==> config.mk <==
export PLATFORM = asap7
export DESIGN_NAME = time_setter_flat
export DESIGN_NICKNAME = d
export VERILOG_FILES = /design/src/rtl/time_setter_if.sv /design/src/rtl/time_setter.sv /design/src/flat_wrapper.sv
export SDC_FILE = /design/constraint.sdc
export NUM_CORES = 1
export LEC_CHECK = 0
export BUFFER_PORTS_ARGS = -buffer_cell BUFx4_ASAP7_75t_R
export CAP_MARGIN = 25
export CORE_MARGIN = 1.2
export CORE_UTILIZATION = 55
export CORNER = TC
export DETAILED_ROUTE_END_ITERATION = 6
export GPL_ROUTABILITY_DRIVEN = 0
export PLACE_DENSITY = 0.77
export SLEW_MARGIN = 20
export SYNTH_ARGS = -nofsm -noshare
export SYNTH_HDL_FRONTEND = slang
export SYNTH_SLANG_ARGS = --single-unit
==> constraint.sdc <==
# times in ps, capacitances in fF
create_clock -name clk -period 310 [get_ports clk]
set_clock_uncertainty 20 [all_clocks]
set_input_delay 31 -clock clk [delete_from_list [all_inputs] [get_ports clk]]
set_output_delay 31 -clock clk [all_outputs]
set_load 2 [all_outputs]
==> src/rtl/time_setter_if.sv <==
// Minute/second load interface between the time setter (master) and the countdown (slave).
interface time_setter_if;
    logic [3:0] minute_out;
    logic [5:0] second_out;
    logic       changed;
    logic       load_valid;

    // load_valid is a one-cycle strobe with no ready; the slave samples
    // minute_out/second_out on that cycle and must always accept it.
    modport master (output minute_out, output second_out, output changed, output load_valid);
    modport slave  (input  minute_out, input  second_out, input  changed, input  load_valid);
endinterface

==> src/rtl/time_setter.sv <==
// Front-panel minute/second entry with single-step and hold-to-repeat keys,
// plus a single load strobe per confirm press.
module time_setter #(
    parameter int REPEAT_DELAY = 25000000,
    parameter int REPEAT_RATE  = 5000000,
    parameter int MAX_MIN      = 9,
    parameter int DEFAULT_MIN  = 2,
    parameter int DEFAULT_SEC  = 0
) (
    input  logic               clk,
    input  logic               resetn,
    input  logic               lock,
    input  logic               key_min_up,
    input  logic               key_min_dn,
    input  logic               key_sec_up,
    input  logic               key_sec_dn,
    input  logic               confirm,
    time_setter_if.master      load_if,
    output logic [1:0]         dbg_state
);
    localparam int CW = 26;
    localparam logic [CW-1:0] DLY_LOAD  = CW'(REPEAT_DELAY - 1);
    localparam logic [CW-1:0] RATE_LOAD = CW'(REPEAT_RATE - 1);
    localparam logic [3:0]    MAX_M     = 4'(MAX_MIN);

    typedef enum logic [1:0] {IDLE = 2'd0, DELAY = 2'd1, REPEAT = 2'd2} state_t;

    state_t          state;
    logic [CW-1:0]   cnt;
    logic [3:0]      active_key;
    logic [3:0]      minute_q;
    logic [5:0]      second_q;
    logic            changed_q;
    logic            load_valid_q;
    logic            confirm_q;

    logic [3:0]      key;
    logic            one_hot;
    logic            do_step;
    logic [3:0]      min_nxt;
    logic [5:0]      sec_nxt;

    always_comb begin
        key     = {key_min_up, key_min_dn, key_sec_up, key_sec_dn};
        one_hot = (key != 4'd0) && ((key & (key - 4'd1)) == 4'd0);
        do_step = 1'b0;
        unique case (state)
            IDLE:    do_step = !lock && one_hot;
            DELAY,
            REPEAT:  do_step = !lock && (key == active_key) && (cnt == '0);
            default: do_step = 1'b0;
        endcase
        // Fields wrap independently; no carry between minutes and seconds.
        min_nxt = minute_q;
        sec_nxt = second_q;
        unique case (key)
            4'b1000: min_nxt = (minute_q == MAX_M)  ? 4'd0  : minute_q + 4'd1;
            4'b0100: min_nxt = (minute_q == 4'd0)   ? MAX_M : minute_q - 4'd1;
            4'b0010: sec_nxt = (second_q == 6'd59)  ? 6'd0  : second_q + 6'd1;
            4'b0001: sec_nxt = (second_q == 6'd0)   ? 6'd59 : second_q - 6'd1;
            default: ;
        endcase
    end

    always_ff @(posedge clk) begin
        if (!resetn) begin
            state        <= IDLE;
            cnt          <= '0;
            active_key   <= 4'd0;
            minute_q     <= 4'(DEFAULT_MIN);
            second_q     <= 6'(DEFAULT_SEC);
            changed_q    <= 1'b0;
            load_valid_q <= 1'b0;
            confirm_q    <= 1'b1;
        end else begin
            confirm_q    <= confirm;
            load_valid_q <= confirm && !confirm_q && !lock;
            changed_q    <= do_step;
            if (do_step) begin
                minute_q <= min_nxt;
                second_q <= sec_nxt;
            end
            if (lock) begin
                state <= IDLE;
                cnt   <= '0;
            end else begin
                unique case (state)
                    IDLE: if (one_hot) begin
                        active_key <= key;
                        cnt        <= DLY_LOAD;
                        state      <= DELAY;
                    end
                    DELAY, REPEAT: begin
                        if (key != active_key) begin
                            state <= IDLE;
                        end else if (cnt == '0) begin
                            cnt   <= RATE_LOAD;
                            state <= REPEAT;
                        end else begin
                            cnt <= cnt - 1'b1;
                        end
                    end
                    default: state <= IDLE;
                endcase
            end
        end
    end

    assign load_if.minute_out = minute_q;
    assign load_if.second_out = second_q;
    assign load_if.changed    = changed_q;
    assign load_if.load_valid = load_valid_q;
    assign dbg_state          = state;
endmodule

==> src/flat_wrapper.sv <==
// flat-port wrapper written by rule: the top's interface ports become plain ports
module time_setter_flat 
#(
    parameter int REPEAT_DELAY = 25000000,
    parameter int REPEAT_RATE  = 5000000,
    parameter int MAX_MIN      = 9,
    parameter int DEFAULT_MIN  = 2,
    parameter int DEFAULT_SEC  = 0
)
  (clk, resetn, lock, key_min_up, key_min_dn, key_sec_up, key_sec_dn, confirm, dbg_state, load_if_minute_out, load_if_second_out, load_if_changed, load_if_load_valid);
  time_setter_if load_if_i ();
  input  logic clk;
  input  logic resetn;
  input  logic lock;
  input  logic key_min_up;
  input  logic key_min_dn;
  input  logic key_sec_up;
  input  logic key_sec_dn;
  input  logic confirm;
  output logic [1:0] dbg_state;
  output wire logic [$bits(load_if_i.minute_out)-1:0] load_if_minute_out;
  output wire logic [$bits(load_if_i.second_out)-1:0] load_if_second_out;
  output wire logic [$bits(load_if_i.changed)-1:0] load_if_changed;
  output wire logic [$bits(load_if_i.load_valid)-1:0] load_if_load_valid;
  assign load_if_minute_out = load_if_i.minute_out;
  assign load_if_second_out = load_if_i.second_out;
  assign load_if_changed = load_if_i.changed;
  assign load_if_load_valid = load_if_i.load_valid;
  time_setter #(.REPEAT_DELAY(REPEAT_DELAY), .REPEAT_RATE(REPEAT_RATE), .MAX_MIN(MAX_MIN), .DEFAULT_MIN(DEFAULT_MIN), .DEFAULT_SEC(DEFAULT_SEC)) u_core (.clk(clk), .resetn(resetn), .lock(lock), .key_min_up(key_min_up), .key_min_dn(key_min_dn), .key_sec_up(key_sec_up), .key_sec_dn(key_sec_dn), .confirm(confirm), .load_if(load_if_i), .dbg_state(dbg_state));
endmodule
==> flow_metrics.env <==
export IMPL_drc_errors=0
export IMPL_drv_cap=0
export IMPL_drive_above_1_share_pct=51.1
export IMPL_syn_nets=333
export IMPL_grt_pass1_wl_mm=1.30
export IMPL_slew_violations=0
export IMPL_max_freq_ghz=3.22
export IMPL_ys_top_cells_by_count="DFFHQNx1 (45), INVx1 (29), OA21x2 (29)"
export IMPL_wl_um=770
export IMPL_hold_viol_final=0
export IMPL_worstSkewPairLatency_ps=57
export IMPL_cts_buffer_depth=2
export IMPL_design_core_area_um2=72.8
export IMPL_rsz0062_at_grt="true"
export IMPL_portBuffers=21
export IMPL_fin_ws_ps=-0.509
export IMPL_h_tree_depth=2
export IMPL_n_antenna_cell=0
export IMPL_cp_start_kind="flip-flop"
export IMPL_leakage_nw=54.2
export IMPL_dr_pass1_iters=4
export IMPL_relSlewSlack_pct=73.8
export IMPL_vias_per_cell=6.97
export IMPL_ir_drop_v=0.00374
export IMPL_slowest_stage="DFFHQNx1"
export IMPL_critPathKind="reg -> reg"
export IMPL_avgSynthCellArea_um2=0.130
export IMPL_grt_max_degree=22
export IMPL_cp_arrival_ps=337
export IMPL_dieWidth_um=11.2
export IMPL_grt_pass1_vias=2917
export IMPL_start_util_pct=57.9
export IMPL_yosysTopAreaCell="DFFHQNx1"
export IMPL_power_share_switching_pct=28.5
export IMPL_critPathCaptureType="flip-flop"
export IMPL_crit_chain="AND5x1 > AND4x2 > BUFx6f > BUFx6f > AND3x1 > OA21x2 > XNOR2x2 > AND2x2"
export IMPL_cts_tree="built"
export IMPL_design_area_um2=50.9
export IMPL_synthCells=325
export IMPL_ys_seq_area_share_pct=31.1
export IMPL_p_per_area_mw_per_mm2=8730
export IMPL_final_setup_viol_count=1
export IMPL_place_detailed_hpwl_um=563
export IMPL_sequentialPowerShare_pct=41.9
export IMPL_net_switching_power_w=0.000127
export IMPL_nFillCells=402
export IMPL_finalNetCount=404
export IMPL_synth_area_top_cells="DFFHQNx1 (31%), OA21x2 (7.0%), OA211x2 (6.9%), AND2x2 (4.4%), XNOR2x2 (4.2%)"
export IMPL_ys_types=35
export IMPL_yosysTopAreaCellShare_pct=31.1
export IMPL_status="finished, violations left"
export IMPL_areaGrowthSynthToFinish_pct=20.8
export IMPL_yosysMostFrequentCell="DFFHQNx1"
export IMPL_crit_required_ps=337
export IMPL_yosys_warnings=1
export IMPL_die_h_um=11.2
export IMPL_intPower_w=0.000318
export IMPL_drt_iter0_drc=37
export IMPL_violations="setup timing"
export IMPL_crit_fanout=7
export IMPL_grt_ovfl_total=0
export IMPL_post_route_period_util_pct=100
export IMPL_cts_buffers=5
export IMPL_path_buf_inv=2
export IMPL_path_clk_slew_ps=41
export IMPL_async_reset_ff_share_pct=0
export IMPL_pwr_share_comb_pct=32.9
export IMPL_clkPwrFrac_pct=25.1
export IMPL_num_vias=3199
export IMPL_post_drt_wl_per_cell_um=1.68
export IMPL_grtUsageTotal_pct=7.86
export IMPL_max_stage_delay_ps=63
export IMPL_synth_seq_cells=45
export IMPL_root_buffer="BUFx2"
export IMPL_crit_family="simple AND/OR/NAND/NOR gates"
export IMPL_dpl_cell_area_um2=48.6
export IMPL_netlist_area_um2=42.2
export IMPL_crit_top_cell="BUFx6f"
export IMPL_ant_nets=0
export IMPL_ios=22
export IMPL_holdCritPathClass="in -> reg"
export IMPL_setup_total_negative_slack_ps=-0.509
export IMPL_synth_flop_cell="DFFHQNx1"
export IMPL_finalCriticalPeriod_ps=311
export IMPL_dieArea_um2=124
export IMPL_rows=31
export IMPL_clock_sinks=45
export IMPL_tightest_slew_ps=83.9
## per-stage QoR
step	worst slack, ps	util (%)	instances	hold WS (ps)	total power, W
floorplan	0.417	-	325	13.6	0.000303
global placement	-6.26	66.8	437	28.7	0.000330
detailed placement	-8.37	66.8	437	29.3	0.000331
CTS	0.506	69.3	454	1.93	0.000440
global route	-4.79	70.0	459	1.03	0.000457
finish	-0.509	70.0	459	3.85	0.000445
## layout make-up
| cell class | instances | area, um^2 | share of cell area, % |
|---|---|---|---|
| multi-input cells | 228 | 25.7 | 50.5 |
| flip-flops and latches | 45 | 13.1 | 25.8 |
| repair buffers | 87 | 8.06 | 15.8 |
| well taps | 62 | 1.81 | 3.55 |
| inverters | 29 | 1.28 | 2.52 |
| clock buffers | 8 | 0.948 | 1.86 |
## layer usage
| metal | share of wire [%] | routed length [um] | GRT usage (%) | up-vias |
|---|---|---|---|---|
| M7 | 0 | 0 | 0 | - |
| M6 | 0 | 0 | 0 | 0 |
| M5 | 1.8 | 14 | 1.85 | 0 |
| M4 | 8.7 | 67 | 2.37 | 19 |
| M3 | 46 | 353 | 14.2 | 154 |
| M2 | 43 | 334 | 19.8 | 1741 |
| M1 | - | - | - | 1285 |
## layout by cell type (no fill, tap or decap), drive strengths merged
master	instances
AND2	21
AND3	20
AND4	13
AND5	7
AO21	12
AO221	2
AO32	4
AOI21	12
AOI211	1
AOI221	2
BUF	95
DFFHQN	45
INV	29
NAND2	20
NAND3	1
NOR2	8
OA21	29
OA211	25
OA31	1
OAI21	7
OAI22	1
OR2	4
OR3	4
OR4	6
OR5	3
XNOR2	17
XOR2	8
## power groups by stage
stage / Clock [W] / Combinational (W) / Sequential [W]
floorplan: 0 / 0.000107 / 0.000195
global placement: 0 / 0.000136 / 0.000194
detailed placement: 0 / 0.000137 / 0.000194
CTS: 0.000112 / 0.000142 / 0.000187
global route: 0.000117 / 0.000152 / 0.000187
finish: 0.000112 / 0.000147 / 0.000186
## cells by family (layout without fill, tap and decap cells)
kind of cell    after synthesis  after routing  share of synthesized area [%]
compound gates               95             96                           25.4
buf+inv                      53            124                           8.37
xor+xnor                     25             25                           9.75
simple gates                107            107                           25.3
flops                        45             45                           31.1
## worst register-to-register path, stage delays in order, from the launching register on
cell	delay (ps)
DFFHQNx1	63
AND5x1	46
AND4x2	42
BUFx6f	22
BUFx6f	19
AND3x1	25
OA21x2	23
XNOR2x2	22
AND2x2	19
## state kept, by name, indices dropped and copies added (netlist names)
name	cells
u_core.dbg_state	2
u_core.confirm_q	1
u_core.active_key	4
u_core.load_if.load_valid	1
u_core.load_if.changed	1
u_core.load_if.second_out	6
u_core.load_if.minute_out	4
u_core.cnt	26
## path summary, 6_finish.rpt
| path | start | end | slack [ps] | cells after the start |
|---|---|---|---|---|
| worst min-delay path | resetn | u_core.load_if.second_out[1] | 4 | 3 |
| worst max register to register | u_core.cnt[8] | u_core.cnt[17] | -0.5 | 8 |
| worst min register to register | u_core.confirm_q | u_core.load_if.load_valid | 27 | 1 |
| worst max-delay path | u_core.cnt[8] | u_core.cnt[17] | -0.5 | 8 |
## timing repair
item | 4_1_cts | 5_1_grt
setup endpoints to repair | 14 | 17
pin swaps | 3 | 9
hold buffers | 6 | 0
setup buffers | 2 | 5
endpoints found under the hold margin | 11 | 0
gates resized for setup | 5 | 3
cloned | 1 | 0
Note: power is estimated with default switching activity, not from simulation.
